`src/rtl/fetch_pkg.sv`:
```
// Shared fetch-path definitions: default datapath width, the NOP used to fill bubbles,
// and the {pc, instr} entry shared with the decode and redirect logic.
package fetch_pkg;

   localparam int XLEN_DEFAULT = 32;

   // addi x0, x0, 0
   localparam logic [31:0] NOP_INSTR = 32'h0000_0013;

   typedef struct packed {
      logic [XLEN_DEFAULT-1:0] pc;
      logic [XLEN_DEFAULT-1:0] instr;
   } fetch_entry_t;

   function automatic fetch_entry_t make_entry(input logic [XLEN_DEFAULT-1:0] pc,
                                               input logic [XLEN_DEFAULT-1:0] instr);
      fetch_entry_t e;
      e.pc    = pc;
      e.instr = instr;
      return e;
   endfunction

endpackage

```
`src/rtl/fetch_queue_mem.sv`:
```
// DEPTH x 2*XLEN register array holding {pc, instr} pairs: synchronous write,
// asynchronous read, cleared by the asynchronous reset.
module fetch_queue_mem #(
   parameter int XLEN  = 32,
   parameter int DEPTH = 4,
   localparam int AW   = $clog2(DEPTH)
) (
   input  logic              clk,
   input  logic              rst,
   input  logic              wr_en,
   input  logic [AW-1:0]     wr_addr,
   input  logic [2*XLEN-1:0] wr_data,
   input  logic [AW-1:0]     rd_addr,
   output logic [2*XLEN-1:0] rd_data
);

   logic [2*XLEN-1:0] mem_reg [DEPTH];

   always_ff @(posedge clk or posedge rst) begin
      if (rst) begin
         for (int i = 0; i < DEPTH; i++) begin
            mem_reg[i] <= '0;
         end
      end else if (wr_en) begin
         mem_reg[wr_addr] <= wr_data;
      end
   end

   // Read is combinational so a freshly written head is visible right after its write edge.
   assign rd_data = mem_reg[rd_addr];

endmodule

```
`src/rtl/fetch_queue.sv`:
```
// Fetch-to-decode FIFO of {pc, instr} pairs with valid/ready on both sides,
// single-cycle flush for branch redirect and occupancy reporting.
module fetch_queue
   import fetch_pkg::XLEN_DEFAULT;
#(
   parameter int              XLEN      = XLEN_DEFAULT,
   parameter int              DEPTH     = 4,
   parameter logic [XLEN-1:0] NOP_INSTR = XLEN'(fetch_pkg::NOP_INSTR)
) (
   input  logic                     clk,
   input  logic                     rst,
   input  logic                     flush,
   input  logic                     in_valid,
   output logic                     in_ready,
   input  logic [XLEN-1:0]          in_pc,
   input  logic [XLEN-1:0]          in_instr,
   output logic                     out_valid,
   input  logic                     out_ready,
   output logic [XLEN-1:0]          out_pc,
   output logic [XLEN-1:0]          out_instr,
   output logic [$clog2(DEPTH):0]   count
);

   localparam int AW = $clog2(DEPTH);

   // Pointers carry one extra wrap bit so full and empty are distinguishable.
   logic [AW:0]       rd_ptr_reg, rd_ptr_next;
   logic [AW:0]       wr_ptr_reg, wr_ptr_next;
   logic              empty, full, push, pop;
   logic [2*XLEN-1:0] rd_data;

   assign empty = (rd_ptr_reg == wr_ptr_reg);
   assign full  = (rd_ptr_reg[AW-1:0] == wr_ptr_reg[AW-1:0]) && (rd_ptr_reg[AW] != wr_ptr_reg[AW]);

   assign in_ready  = ~full;
   assign out_valid = ~empty;
   assign push      = in_valid & ~full & ~flush;
   assign pop       = ~empty & out_ready & ~flush;

   always_comb begin
      rd_ptr_next = rd_ptr_reg;
      wr_ptr_next = wr_ptr_reg;
      if (flush) begin
         rd_ptr_next = '0;
         wr_ptr_next = '0;
      end else begin
         if (push) wr_ptr_next = wr_ptr_reg + 1'b1;
         if (pop)  rd_ptr_next = rd_ptr_reg + 1'b1;
      end
   end

   always_ff @(posedge clk or posedge rst) begin
      if (rst) begin
         rd_ptr_reg <= '0;
         wr_ptr_reg <= '0;
      end else begin
         rd_ptr_reg <= rd_ptr_next;
         wr_ptr_reg <= wr_ptr_next;
      end
   end

   // Modulo-2*DEPTH pointer difference is exactly the occupancy 0..DEPTH.
   assign count = wr_ptr_reg - rd_ptr_reg;

   fetch_queue_mem #(
      .XLEN  (XLEN),
      .DEPTH (DEPTH)
   ) u_mem (
      .clk     (clk),
      .rst     (rst),
      .wr_en   (push),
      .wr_addr (wr_ptr_reg[AW-1:0]),
      .wr_data ({in_pc, in_instr}),
      .rd_addr (rd_ptr_reg[AW-1:0]),
      .rd_data (rd_data)
   );

   assign out_pc    = empty ? '0 : rd_data[2*XLEN-1:XLEN];
   assign out_instr = empty ? NOP_INSTR : rd_data[XLEN-1:0];

endmodule

```
`config.mk`:
```
export PLATFORM = ihp-sg13g2
export DESIGN_NAME = fetch_queue
export DESIGN_NICKNAME = d
export VERILOG_FILES = /design/src/rtl/fetch_pkg.sv /design/src/rtl/fetch_queue_mem.sv /design/src/rtl/fetch_queue.sv
export SDC_FILE = /design/constraint.sdc
export NUM_CORES = 1
export LEC_CHECK = 0
export ABC_AREA = 1
export BUFFER_PORTS_ARGS = -buffer_cell sg13g2_buf_2
export CORE_MARGIN = 20
export CORE_UTILIZATION = 55
export DETAILED_ROUTE_END_ITERATION = 16
export PLACE_DENSITY = 0.79
export SYNTH_ARGS = -nofsm -noshare
export SYNTH_HDL_FRONTEND = slang
export SYNTH_HIERARCHICAL = 1
export SYNTH_SLANG_ARGS = --single-unit
```
`constraint.sdc`:
```
create_clock -name clk -period 10.6 [get_ports clk]
set_input_delay 2.12 -clock clk [delete_from_list [all_inputs] [get_ports clk]]
set_output_delay 2.12 -clock clk [all_outputs]
set_load 0.03 [all_outputs]
```
==> metrics.txt, run 1 <==
# TYPE chip_impl_metric gauge
chip_impl_info{name="status",value="completed"} 1
chip_impl_metric{name="viasPerCell",unit=""} 5.866
chip_impl_info{name="post-synth-top-area-cell",value="dfrbpq_1"} 1
chip_impl_metric{name="post_synthesis_area_per_instance",unit="um^2"} 14.48
chip_impl_metric{name="core_region_area",unit="um^2"} 47470
chip_impl_metric{name="syn-instance-count",unit=""} 1852
chip_impl_metric{name="global_placement_routability_congestion",unit=""} 0.5386
chip_impl_metric{name="dr.first_iter.drc_count",unit=""} 661
chip_impl_metric{name="fillerInstances",unit=""} 2551
chip_impl_info{name="synth_commonest_cells",value="nand2_1, dfrbpq_1, nor2b_1"} 1
chip_impl_metric{name="metal2_length",unit="um"} 27820
chip_impl_metric{name="synth_top_area_share",unit="%"} 47.88
chip_impl_metric{name="peakVddDrop",unit="mV"} 2.706
chip_impl_metric{name="metal3WireLength",unit="um"} 23640
chip_impl_metric{name="grt_first_pass_wirelength",unit="um"} 84290
chip_impl_metric{name="post-cts-setup-buffers",unit=""} 0
chip_impl_info{name="master_of_the_slowest_instance_on_the_critical_path",value="dfrbpq_1"} 1
chip_impl_metric{name="routed_wirelength",unit="um"} 52960
chip_impl_metric{name="cp.required",unit="ps"} 8480
chip_impl_metric{name="layout-drive-gt1-share",unit="%"} 9.271
chip_impl_info{name="path_common_cell",value="buf_1"} 1
chip_impl_metric{name="max_slew.worst_pin.slew",unit="ps"} 455.1
chip_impl_metric{name="cp_max_fo",unit=""} 8
chip_impl_metric{name="wl_per_cell",unit="um"} 24.92
chip_impl_info{name="tritoncts_clock_tree",value="done"} 1
chip_impl_metric{name="cts.sinks",unit=""} 262
chip_impl_metric{name="data_arrival_time_of_the_worst_path",unit="ps"} 2150
chip_impl_metric{name="p_leak",unit="nW"} 1313
chip_impl_metric{name="hold_viol",unit=""} 0
chip_impl_metric{name="die_h",unit="um"} 260.8
chip_impl_metric{name="die-width",unit="um"} 260.8
chip_impl_metric{name="power.density_cell_area",unit="nW/um^2"} 112.9
chip_impl_metric{name="cap_violations",unit=""} 0
chip_impl_metric{name="insertedDiodeCount",unit=""} 0
chip_impl_metric{name="final_slew_violations",unit=""} 0
chip_impl_info{name="path_class",value="reg2out"} 1
chip_impl_metric{name="synth.yosys.seq_area_share",unit="%"} 47.88
chip_impl_metric{name="grt_antenna_before_repair",unit=""} 0
chip_impl_metric{name="largest_reg_flops",unit=""} 256
chip_impl_metric{name="report.final.setup_viol",unit=""} 0
chip_impl_metric{name="maxSlewHeadroom",unit="%"} 81.85
chip_impl_metric{name="path_buf_inv",unit=""} 6
chip_impl_info{name="synth.top_cells.by_area",value="dfrbpq_1, nand2_1, nor2b_1, buf_8, nand3_1"} 1
chip_impl_metric{name="tns",unit="ps"} 0
chip_impl_metric{name="post_layout_nonfiller_instances",unit=""} 2125
chip_impl_metric{name="clk-insertion-delay-late",unit="ps"} 300
chip_impl_metric{name="drv_fanout",unit=""} 0
chip_impl_metric{name="synthesis.nets",unit=""} 1921
chip_impl_metric{name="timing.clock.skew",unit="ps"} 6.589
chip_impl_metric{name="areaGrowthSynthToFinish",unit="%"} 8.183
chip_impl_metric{name="post-route-drc-count",unit=""} 0
chip_impl_metric{name="layout_worst_path_cycle_share",unit="%"} 40.24
chip_impl_metric{name="io_buffers",unit=""} 137
chip_impl_info{name="hold_path.class",value="reg2reg"} 1
chip_impl_info{name="synth.most_common_cell",value="nand2_1"} 1
chip_impl_info{name="timing.critical_path.max_delay_family",value="buffers and inverters"} 1
chip_impl_metric{name="yosysUniqueCellTypes",unit=""} 20
chip_impl_metric{name="fin_nets",unit=""} 2188
chip_impl_metric{name="num_io_pins",unit=""} 138
chip_impl_info{name="grt_setup_unrepaired",value="no"} 1
chip_impl_metric{name="synthesis.area",unit="um^2"} 26810
chip_impl_metric{name="hold_ws",unit="ps"} 284.9
chip_impl_metric{name="ant_nets",unit=""} 0
chip_impl_metric{name="yosys_warning_count",unit=""} 4
chip_impl_metric{name="grt_pass1_vias",unit=""} 12680
chip_impl_info{name="path_cells",value="buf_1, buf_1, buf_1, buf_1, buf_1, nand2_1, nor2b_1, nor2_1, nor2b_1, buf_2"} 1
chip_impl_metric{name="drt_first_pass_iters",unit=""} 5
chip_impl_metric{name="start_util",unit="%"} 56.47
chip_impl_metric{name="postCtsHoldBufs",unit=""} 0
chip_impl_metric{name="clk_pin_slew",unit="ps"} 20
chip_impl_metric{name="standard_cell_rows",unit=""} 57
chip_impl_metric{name="post-place-cells",unit=""} 2075
chip_impl_metric{name="via_count",unit=""} 12470
chip_impl_metric{name="post_cts.resized_instances",unit=""} 0
chip_impl_metric{name="inserted_tap_cell_count",unit=""} 0
chip_impl_metric{name="slowest_delay",unit="ps"} 320
chip_impl_metric{name="cts_max_path_buffers",unit=""} 3
chip_impl_info{name="buffer_type_at_the_clock_tree_root",value="buf_8"} 1
chip_impl_metric{name="post-route-worst-setup-slack",unit="ps"} 6334
chip_impl_metric{name="fin_crit",unit="ps"} 4266
chip_impl_metric{name="cts_inserted_buffers",unit=""} 42
chip_impl_metric{name="synth-seq-cells",unit=""} 262
chip_impl_info{name="kind_of_end_point_of_the_critical_path",value="output port"} 1
chip_impl_metric{name="metal4RoutedLength",unit="um"} 1505
chip_impl_metric{name="die_area",unit="um^2"} 68000
chip_impl_metric{name="dp_worst_setup_slack",unit="ps"} 6439
chip_impl_metric{name="globalRouteOverflowTotal",unit=""} 0
chip_impl_info{name="dominantRegCellSynth",value="dfrbpq_1"} 1
chip_impl_metric{name="groute.usage.overall",unit="%"} 10.17
chip_impl_metric{name="fmax",unit="GHz"} 0.2344
chip_impl_metric{name="grt_start_max_net_pins",unit=""} 9
chip_impl_metric{name="clock_tree.htree_level_count",unit=""} 3
chip_impl_metric{name="area_of_combinational_cells_with_multiple_inputs",unit="um^2"} 11270
chip_impl_info{name="worst_setup_path_start_kind",value="flip-flop"} 1
chip_impl_metric{name="place_hpwl",unit="um"} 40760
chip_impl_metric{name="sequential_cell_area",unit="um^2"} 12840
-- cell type report --
cell class              count  share of cell area [%]
flip-flops and latches    262                   44.26
multi-input cells        1454                   38.86
repair buffers            346                   9.516
clock buffers              49                   6.988
inverters                  13                  0.3503
clock inverters             1                 0.02502
-- metal layers --
metal	global-route usage (%)	share of wire (%)	vias to the layer above
Metal5	0	0	-
Metal4	0	2.8	0
Metal3	16.35	45	269
Metal2	25.22	53	5761
Metal1	-	-	6436
-- placed cells by master (no fill, tap or decap) --
cell	n
nand2_2	2
xor2_1	3
inv_8	1
nor2b_1	190
nand2_1	1033
nor2_1	66
nand3_1	140
buf_16	40
inv_1	8
nand2b_1	3
dfrbpq_1	262
inv_4	3
buf_1	209
a21oi_1	1
buf_2	137
inv_2	2
xnor2_1	7
buf_8	9
nor2_2	3
nand4_1	6
-- metrics by stage --
stage                     total power [W]  cell area, um^2  util (%)
final                            0.003274            29000     61.09
after global routing             0.003391            29000     61.09
after CTS                        0.003278            29000     61.09
after detailed placement         0.002366            26970     56.81
after global placement           0.002348            26970     56.81
after floorplan                  0.002251            26810         -
-- final timing paths --
check,start,endpoint,slack (ps),cells after the start
hold / removal,u_mem/mem_reg[201],u_mem/mem_reg[201],280,2
hold reg to reg,u_mem/mem_reg[201],u_mem/mem_reg[201],280,2
min in group asynchronous,rst,u_mem/mem_reg[192],2070,2
setup / recovery,rd_ptr_reg[1],out_instr[27],6330,10
setup reg to reg,rd_ptr_reg[1],u_mem/mem_reg[78],7930,12
max in group asynchronous,rst,u_mem/mem_reg[152],6810,9
-- cells by family after synthesis --
family	after synthesis	share of synthesized area [%]
XOR/XNOR	10	0.5415
AND/OR/NAND/NOR	1443	41.47
AO/OA/AOI/OAI	1	0.03384
buffers and inverters	136	10.08
flip-flops	262	47.88
-- worst register-to-register path, stage delays in order (launching register included) --
cell and delay [ps]:
dfrbpq_1 320, xnor2_1 200, nand3_1 180, nand2_2 100
nor2_1 340, nand2_2 170, nor2_2 210, buf_1 210
buf_1 220, buf_1 260, buf_1 210, nand2_1 90
nand2_1 50
-- report_power, final --
group / switching [W] / total (W) / internal (W)
Sequential: 0.0000851 / 0.00175 / 0.00166
Clock: 0.000303 / 0.000913 / 0.000609
Combinational: 0.000347 / 0.000614 / 0.000267
Total: 0.000735 / 0.00327 / 0.00254
(Power assumes the default switching activity.)
==> run 2: changes to the inputs <==
--- a/config.mk
+++ b/config.mk
@@ -8,9 +8,9 @@
 export ABC_AREA = 1
 export BUFFER_PORTS_ARGS = -buffer_cell sg13g2_buf_2
 export CORE_MARGIN = 20
-export CORE_UTILIZATION = 55
+export CORE_UTILIZATION = 54
 export DETAILED_ROUTE_END_ITERATION = 16
-export PLACE_DENSITY = 0.79
+export PLACE_DENSITY = 0.81
 export SYNTH_ARGS = -nofsm -noshare
 export SYNTH_HDL_FRONTEND = slang
 export SYNTH_HIERARCHICAL = 1
==> constraint.sdc (replaced) <==
create_clock -name clk -period 3.5 [get_ports clk]
set_input_delay 0.7 -clock clk [delete_from_list [all_inputs] [get_ports clk]]
set_output_delay 0.7 -clock clk [all_outputs]
set_load 0.03 [all_outputs]
==> metrics.txt, run 2 (same netlist as run 1, synthesis figures left out) <==
# TYPE chip_impl_metric gauge
chip_impl_metric{name="post_cts.resized_instances",unit=""} 0
chip_impl_metric{name="insertedDiodeCount",unit=""} 0
chip_impl_metric{name="sequential_cell_area",unit="um^2"} 12840
chip_impl_metric{name="layout-drive-gt1-share",unit="%"} 9.381
chip_impl_metric{name="timing.clock.skew",unit="ps"} 6.027
chip_impl_metric{name="ant_nets",unit=""} 0
chip_impl_metric{name="cap_violations",unit=""} 0
chip_impl_metric{name="power.density_cell_area",unit="nW/um^2"} 341.4
chip_impl_metric{name="post-place-cells",unit=""} 2082
chip_impl_metric{name="cts_inserted_buffers",unit=""} 42
chip_impl_info{name="path_class",value="reg2out"} 1
chip_impl_metric{name="grt_antenna_before_repair",unit=""} 0
chip_impl_metric{name="post_layout_nonfiller_instances",unit=""} 2132
chip_impl_info{name="mostFrequentLayoutCells",value="nand2_1, dfrbpq_1, buf_1, nor2b_1, nand3_1"} 1
chip_impl_info{name="grt_setup_unrepaired",value="no"} 1
chip_impl_metric{name="area_of_combinational_cells_with_multiple_inputs",unit="um^2"} 11270
chip_impl_metric{name="layout_worst_path_cycle_share",unit="%"} 78.39
chip_impl_metric{name="report.final.setup_viol",unit=""} 0
chip_impl_metric{name="p_leak",unit="nW"} 1387
chip_impl_metric{name="post-route-worst-setup-slack",unit="ps"} 756.4
chip_impl_metric{name="die_h",unit="um"} 262.8
chip_impl_metric{name="fillerInstances",unit=""} 2649
chip_impl_info{name="status",value="completed"} 1
chip_impl_metric{name="placement.cell_area",unit="um^2"} 27020
chip_impl_info{name="kind_of_end_point_of_the_critical_path",value="output port"} 1
chip_impl_metric{name="globalRouteOverflowTotal",unit=""} 0
chip_impl_metric{name="tns",unit="ps"} 0
chip_impl_metric{name="fmax",unit="GHz"} 0.3645
chip_impl_metric{name="post-route-drc-count",unit=""} 0
chip_impl_metric{name="postCtsHoldBufs",unit=""} 0
chip_impl_metric{name="clk_pin_slew",unit="ps"} 20
chip_impl_metric{name="drv_fanout",unit=""} 0
chip_impl_metric{name="finalPower",unit="W"} 0.009919
chip_impl_metric{name="final_slew_violations",unit=""} 0
chip_impl_metric{name="die-width",unit="um"} 262.8
chip_impl_metric{name="drt_first_pass_iters",unit=""} 5
chip_impl_metric{name="fin_nets",unit=""} 2195
chip_impl_metric{name="grt_first_pass_wirelength",unit="um"} 85330
chip_impl_info{name="path_cells",value="buf_1, buf_1, buf_1, buf_1, buf_1, nand2_1, nand2_1, nor2b_1, nor2_1, nor2b_1, buf_2"} 1
chip_impl_metric{name="largest_reg_flops",unit=""} 256
chip_impl_metric{name="finished_layout_cell_area",unit="um^2"} 29060
chip_impl_metric{name="die_area",unit="um^2"} 69070
chip_impl_metric{name="cp_max_fo",unit=""} 8
chip_impl_metric{name="viasPerCell",unit=""} 5.848
chip_impl_info{name="hold_path.class",value="reg2reg"} 1
chip_impl_metric{name="io_buffers",unit=""} 137
chip_impl_info{name="worst_setup_path_start_kind",value="flip-flop"} 1
chip_impl_metric{name="data_arrival_time_of_the_worst_path",unit="ps"} 2040
chip_impl_info{name="path_common_cell",value="buf_1"} 1
chip_impl_metric{name="peakVddDrop",unit="mV"} 8.906
chip_impl_metric{name="num_io_pins",unit=""} 138
chip_impl_metric{name="max_slew.worst_pin.slew",unit="ps"} 501.8
chip_impl_metric{name="wl_per_cell",unit="um"} 25.25
chip_impl_metric{name="slowest_delay",unit="ps"} 250
chip_impl_metric{name="inserted_tap_cell_count",unit=""} 0
chip_impl_metric{name="routed_wirelength",unit="um"} 53840
chip_impl_metric{name="via_count",unit=""} 12470
chip_impl_metric{name="global_placement_routability_congestion",unit=""} 0.5368
chip_impl_metric{name="dr.first_iter.drc_count",unit=""} 580
chip_impl_metric{name="cp.required",unit="ps"} 2800
chip_impl_info{name="crit-reg2reg-launch",value="wr_ptr_reg[0]"} 1
chip_impl_metric{name="fin_crit",unit="ps"} 2744
chip_impl_metric{name="clk-insertion-delay-late",unit="ps"} 300
chip_impl_info{name="setup.worst_path.start",value="rd_ptr_reg[0]"} 1
chip_impl_metric{name="core_region_area",unit="um^2"} 48720
chip_impl_info{name="mostFrequentLayoutCell",value="nand2_1"} 1
chip_impl_metric{name="clock_tree.htree_level_count",unit=""} 3
chip_impl_info{name="buffer_type_at_the_clock_tree_root",value="buf_8"} 1
chip_impl_metric{name="groute.usage.overall",unit="%"} 10.22
chip_impl_info{name="tritoncts_clock_tree",value="done"} 1
chip_impl_info{name="worstHoldStart",value="u_mem/mem_reg[198]"} 1
chip_impl_metric{name="dp_worst_setup_slack",unit="ps"} 1031
chip_impl_metric{name="place_hpwl",unit="um"} 41210
chip_impl_metric{name="cts_max_path_buffers",unit=""} 3
chip_impl_metric{name="hold_viol",unit=""} 0
chip_impl_info{name="master_of_the_slowest_instance_on_the_critical_path",value="dfrbpq_1"} 1
chip_impl_metric{name="grt_start_max_net_pins",unit=""} 9
chip_impl_metric{name="maxSlewHeadroom",unit="%"} 79.99
chip_impl_metric{name="cts.sinks",unit=""} 262
chip_impl_metric{name="standard_cell_rows",unit=""} 58
chip_impl_metric{name="grt_pass1_vias",unit=""} 12680
chip_impl_metric{name="start_util",unit="%"} 55.02
chip_impl_metric{name="post-cts-setup-buffers",unit=""} 0
chip_impl_metric{name="areaGrowthSynthToFinish",unit="%"} 8.392
-- run 2: cell types whose count changed in the layout (fill, tap and decap cells not counted) --
cell / delta
inv_1: -1
buf_1: +5
buf_2: +2
inv_2: +1
-- run 2: per-layer routing --
layer   vias to the layer above  GRT usage, %  routed length [um]
Metal2                     5739         24.55               27390
Metal5                        -             0                  30
Metal4                        4        0.4017                1924
Metal3                      281         16.77               24500
Metal1                     6444             -                   -
-- run 2: worst paths after layout --
kind / end / slack (ps) / cells past startpoint
worst max register to register: u_mem/mem_reg[95] / 1120 / 10
max in group asynchronous: u_mem/mem_reg[158] / 1830 / 6
worst min-delay path: u_mem/mem_reg[198] / 290 / 2
min in group asynchronous: u_mem/mem_reg[246] / 690 / 2
worst max-delay path: out_instr[28] / 760 / 11
worst min register to register: u_mem/mem_reg[198] / 290 / 2
-- run 2: per-stage QoR --
stage / hold WS (ps) / utilization, %
2_1_floorplan: 264.7 / -
3_3_place_gp: 275.3 / 55.46
3_5_place_dp: 280.2 / 55.46
4_1_cts: 288.1 / 59.64
5_1_grt: 302.2 / 59.64
6_report: 286.9 / 59.64
-- run 2: area by class of cell --
class | count | share of cell area [%]
multi-input cells | 1454 | 38.79
clock inverters | 1 | 0.02498
flip-flops and latches | 262 | 44.17
clock buffers | 49 | 6.975
inverters | 13 | 0.3559
repair buffers | 353 | 9.685
-- run 2: worst max-delay path, delay by kind of cell, from the launching register on --
| family | cells | cell delay, ps |
|---|---|---|
| buffers and inverters | 6 | 1150 |
| AND/OR/NAND/NOR | 5 | 330 |
| flip-flops | 1 | 250 |
-- run 2: power breakdown --
group          internal [W]  total [W]  switching (W)
Combinational      0.000810    0.00188        0.00107
Sequential          0.00503    0.00528       0.000248
Clock               0.00184    0.00276       0.000916
Total               0.00769    0.00992        0.00223
==> run 3: changes to the inputs <==
--- a/config.mk
+++ b/config.mk
@@ -8,9 +8,9 @@
 export ABC_AREA = 1
 export BUFFER_PORTS_ARGS = -buffer_cell sg13g2_buf_2
 export CORE_MARGIN = 20
-export CORE_UTILIZATION = 54
+export CORE_UTILIZATION = 55
 export DETAILED_ROUTE_END_ITERATION = 16
-export PLACE_DENSITY = 0.81
+export PLACE_DENSITY = 0.79
 export SYNTH_ARGS = -nofsm -noshare
 export SYNTH_HDL_FRONTEND = slang
 export SYNTH_HIERARCHICAL = 1
==> constraint.sdc (replaced) <==
create_clock -name clk -period 2.7 [get_ports clk]
set_input_delay 0.54 -clock clk [delete_from_list [all_inputs] [get_ports clk]]
set_output_delay 0.54 -clock clk [all_outputs]
set_load 0.03 [all_outputs]
==> metrics.txt, run 3 (same netlist as run 1, synthesis figures left out) <==
# TYPE chip_impl_metric gauge
chip_impl_info{name="status",value="completed"} 1
chip_impl_metric{name="ant_nets",unit=""} 0
chip_impl_info{name="timing.critical_path.max_delay_family",value="buffers and inverters"} 1
chip_impl_metric{name="final_slew_violations",unit=""} 0
chip_impl_info{name="hold_path.class",value="reg2reg"} 1
chip_impl_metric{name="post-route-drc-count",unit=""} 0
chip_impl_metric{name="max_slew.worst_pin.slew",unit="ps"} 464.4
chip_impl_metric{name="die_area",unit="um^2"} 68000
chip_impl_metric{name="viasPerCell",unit=""} 5.841
chip_impl_metric{name="drv_fanout",unit=""} 0
chip_impl_metric{name="groute.usage.overall",unit="%"} 10.45
chip_impl_info{name="worstHoldStart",value="u_mem/mem_reg[241]"} 1
chip_impl_metric{name="metal3WireLength",unit="um"} 24070
chip_impl_info{name="mostFrequentLayoutCell",value="nand2_1"} 1
chip_impl_metric{name="power.density_cell_area",unit="nW/um^2"} 442.4
chip_impl_metric{name="globalRouteOverflowTotal",unit=""} 0
chip_impl_metric{name="layout-drive-gt1-share",unit="%"} 9.845
chip_impl_metric{name="fmax",unit="GHz"} 0.4187
chip_impl_metric{name="dp_worst_setup_slack",unit="ps"} 583.6
chip_impl_info{name="mostFrequentLayoutCells",value="nand2_1, dfrbpq_1, buf_1, nor2b_1, buf_2"} 1
chip_impl_metric{name="critical_path_cell_count",unit=""} 10
chip_impl_info{name="buffer_type_at_the_clock_tree_root",value="buf_8"} 1
chip_impl_metric{name="die-width",unit="um"} 260.8
chip_impl_info{name="path_class",value="reg2out"} 1
chip_impl_metric{name="num_io_pins",unit=""} 138
chip_impl_metric{name="finished_layout_cell_area",unit="um^2"} 29100
chip_impl_info{name="path_common_cell",value="buf_1"} 1
chip_impl_metric{name="io_buffers",unit=""} 137
chip_impl_metric{name="wl_per_cell",unit="um"} 25.46
chip_impl_metric{name="fin_crit",unit="ps"} 2388
chip_impl_metric{name="hold_viol",unit=""} 0
chip_impl_metric{name="cts_inserted_buffers",unit=""} 42
chip_impl_info{name="setup.worst_path.start",value="rd_ptr_reg[0]"} 1
chip_impl_metric{name="clk_pin_slew",unit="ps"} 30
chip_impl_metric{name="place_hpwl",unit="um"} 41530
chip_impl_metric{name="clock_tree.htree_level_count",unit=""} 3
chip_impl_info{name="grt_setup_unrepaired",value="no"} 1
chip_impl_metric{name="metal4RoutedLength",unit="um"} 1939
chip_impl_metric{name="global_placement_routability_congestion",unit=""} 0.5301
chip_impl_metric{name="report.final.setup_viol",unit=""} 0
chip_impl_metric{name="grt_start_max_net_pins",unit=""} 9
chip_impl_metric{name="core_region_area",unit="um^2"} 47470
chip_impl_metric{name="placement.cell_area",unit="um^2"} 27060
chip_impl_metric{name="cts.sinks",unit=""} 262
chip_impl_metric{name="slowest_delay",unit="ps"} 250
chip_impl_metric{name="routed_wirelength",unit="um"} 54300
chip_impl_metric{name="areaGrowthSynthToFinish",unit="%"} 8.541
chip_impl_metric{name="post_cts.resized_instances",unit=""} 0
chip_impl_metric{name="hold_path_depth",unit=""} 2
chip_impl_info{name="tritoncts_clock_tree",value="done"} 1
chip_impl_metric{name="drt_first_pass_iters",unit=""} 5
chip_impl_metric{name="inserted_tap_cell_count",unit=""} 0
chip_impl_metric{name="die_h",unit="um"} 260.8
chip_impl_info{name="master_of_the_slowest_instance_on_the_critical_path",value="dfrbpq_1"} 1
chip_impl_metric{name="via_count",unit=""} 12460
chip_impl_metric{name="standard_cell_rows",unit=""} 57
chip_impl_metric{name="grt_antenna_before_repair",unit=""} 0
chip_impl_info{name="kind_of_end_point_of_the_critical_path",value="output port"} 1
chip_impl_metric{name="layout_worst_path_cycle_share",unit="%"} 88.45
chip_impl_metric{name="cp_max_fo",unit=""} 8
chip_impl_metric{name="dr.first_iter.drc_count",unit=""} 701
chip_impl_metric{name="post_layout_nonfiller_instances",unit=""} 2133
chip_impl_info{name="crit-reg2reg-launch",value="rd_ptr_reg[1]"} 1
chip_impl_metric{name="p_leak",unit="nW"} 1310
chip_impl_metric{name="post-place-cells",unit=""} 2083
chip_impl_metric{name="insertedDiodeCount",unit=""} 0
chip_impl_metric{name="grt_first_pass_wirelength",unit="um"} 85840
chip_impl_metric{name="post-route-worst-setup-slack",unit="ps"} 311.8
chip_impl_metric{name="fin_nets",unit=""} 2196
chip_impl_metric{name="cap_violations",unit=""} 0
chip_impl_metric{name="cts_max_path_buffers",unit=""} 3
chip_impl_metric{name="path_buf_inv",unit=""} 5
chip_impl_metric{name="start_util",unit="%"} 56.47
chip_impl_metric{name="peakVddDrop",unit="mV"} 10.23
chip_impl_metric{name="cp.required",unit="ps"} 2160
chip_impl_metric{name="clk-insertion-delay-late",unit="ps"} 310
chip_impl_info{name="path_cells",value="buf_1, buf_1, buf_1, buf_1, nand2_1, nand2_1, nor2b_1, nor2_1, nor2b_1, buf_2"} 1
chip_impl_metric{name="data_arrival_time_of_the_worst_path",unit="ps"} 1850
chip_impl_metric{name="largest_reg_flops",unit=""} 256
chip_impl_metric{name="grt_pass1_vias",unit=""} 12770
chip_impl_metric{name="reg2reg_path_depth",unit=""} 11
chip_impl_metric{name="postCtsHoldBufs",unit=""} 0
chip_impl_metric{name="maxSlewHeadroom",unit="%"} 81.48
chip_impl_info{name="worst_setup_path_start_kind",value="flip-flop"} 1
chip_impl_metric{name="timing.clock.skew",unit="ps"} 7.316
chip_impl_metric{name="metal2_length",unit="um"} 28290
chip_impl_metric{name="post-cts-setup-buffers",unit=""} 0
chip_impl_metric{name="fillerInstances",unit=""} 2534
chip_impl_metric{name="tns",unit="ps"} 0
run 3: routing by layer:
metal	GRT usage, %	part of all wire [%]
Metal2	26.10	52
Metal3	16.59	44
Metal4	0.1200	3.6
Metal5	0	0
run 3: path summary, 6_finish.rpt:
path | slack, ps | to
max | 310 | out_pc[11]
min | 290 | u_mem/mem_reg[241]
max reg2reg | 540 | u_mem/mem_reg[239]
min reg2reg | 290 | u_mem/mem_reg[241]
max in group asynchronous | 1430 | u_mem/mem_reg[201]
min in group asynchronous | 630 | wr_ptr_reg[2]
run 3: layout make-up:
class	instances	area (um^2)	share of cell area [%]
Multi-Input combinational cell	1454	11270	38.74
Clock inverter	1	7.258	0.02494
Timing Repair Buffer	354	2850	9.796
Clock buffer	49	2027	6.965
Inverter	13	107.1	0.3679
Sequential cell	262	12840	44.11
run 3: tightest hold or removal path, stage by stage, from the launching register on:
cell,delay [ps]
dfrbpq_1,170
nand2_1,40
nand2_1,40
run 3: stage by stage:
step | util (%) | power, W | hold WS [ps]
floorplan | - | 0.008764 | 264.7
global placement | 57.01 | 0.009217 | 275.3
finish | 61.30 | 0.01287 | 286.3
global route | 61.30 | 0.01334 | 297.5
detailed placement | 57.01 | 0.009304 | 278.4
CTS | 61.30 | 0.01289 | 286.3
run 3: where the power goes:
part           switching, W  total, W  internal (W)
sequential         0.000330   0.00686       0.00653
clock               0.00120   0.00359       0.00239
combinational       0.00137   0.00242       0.00105
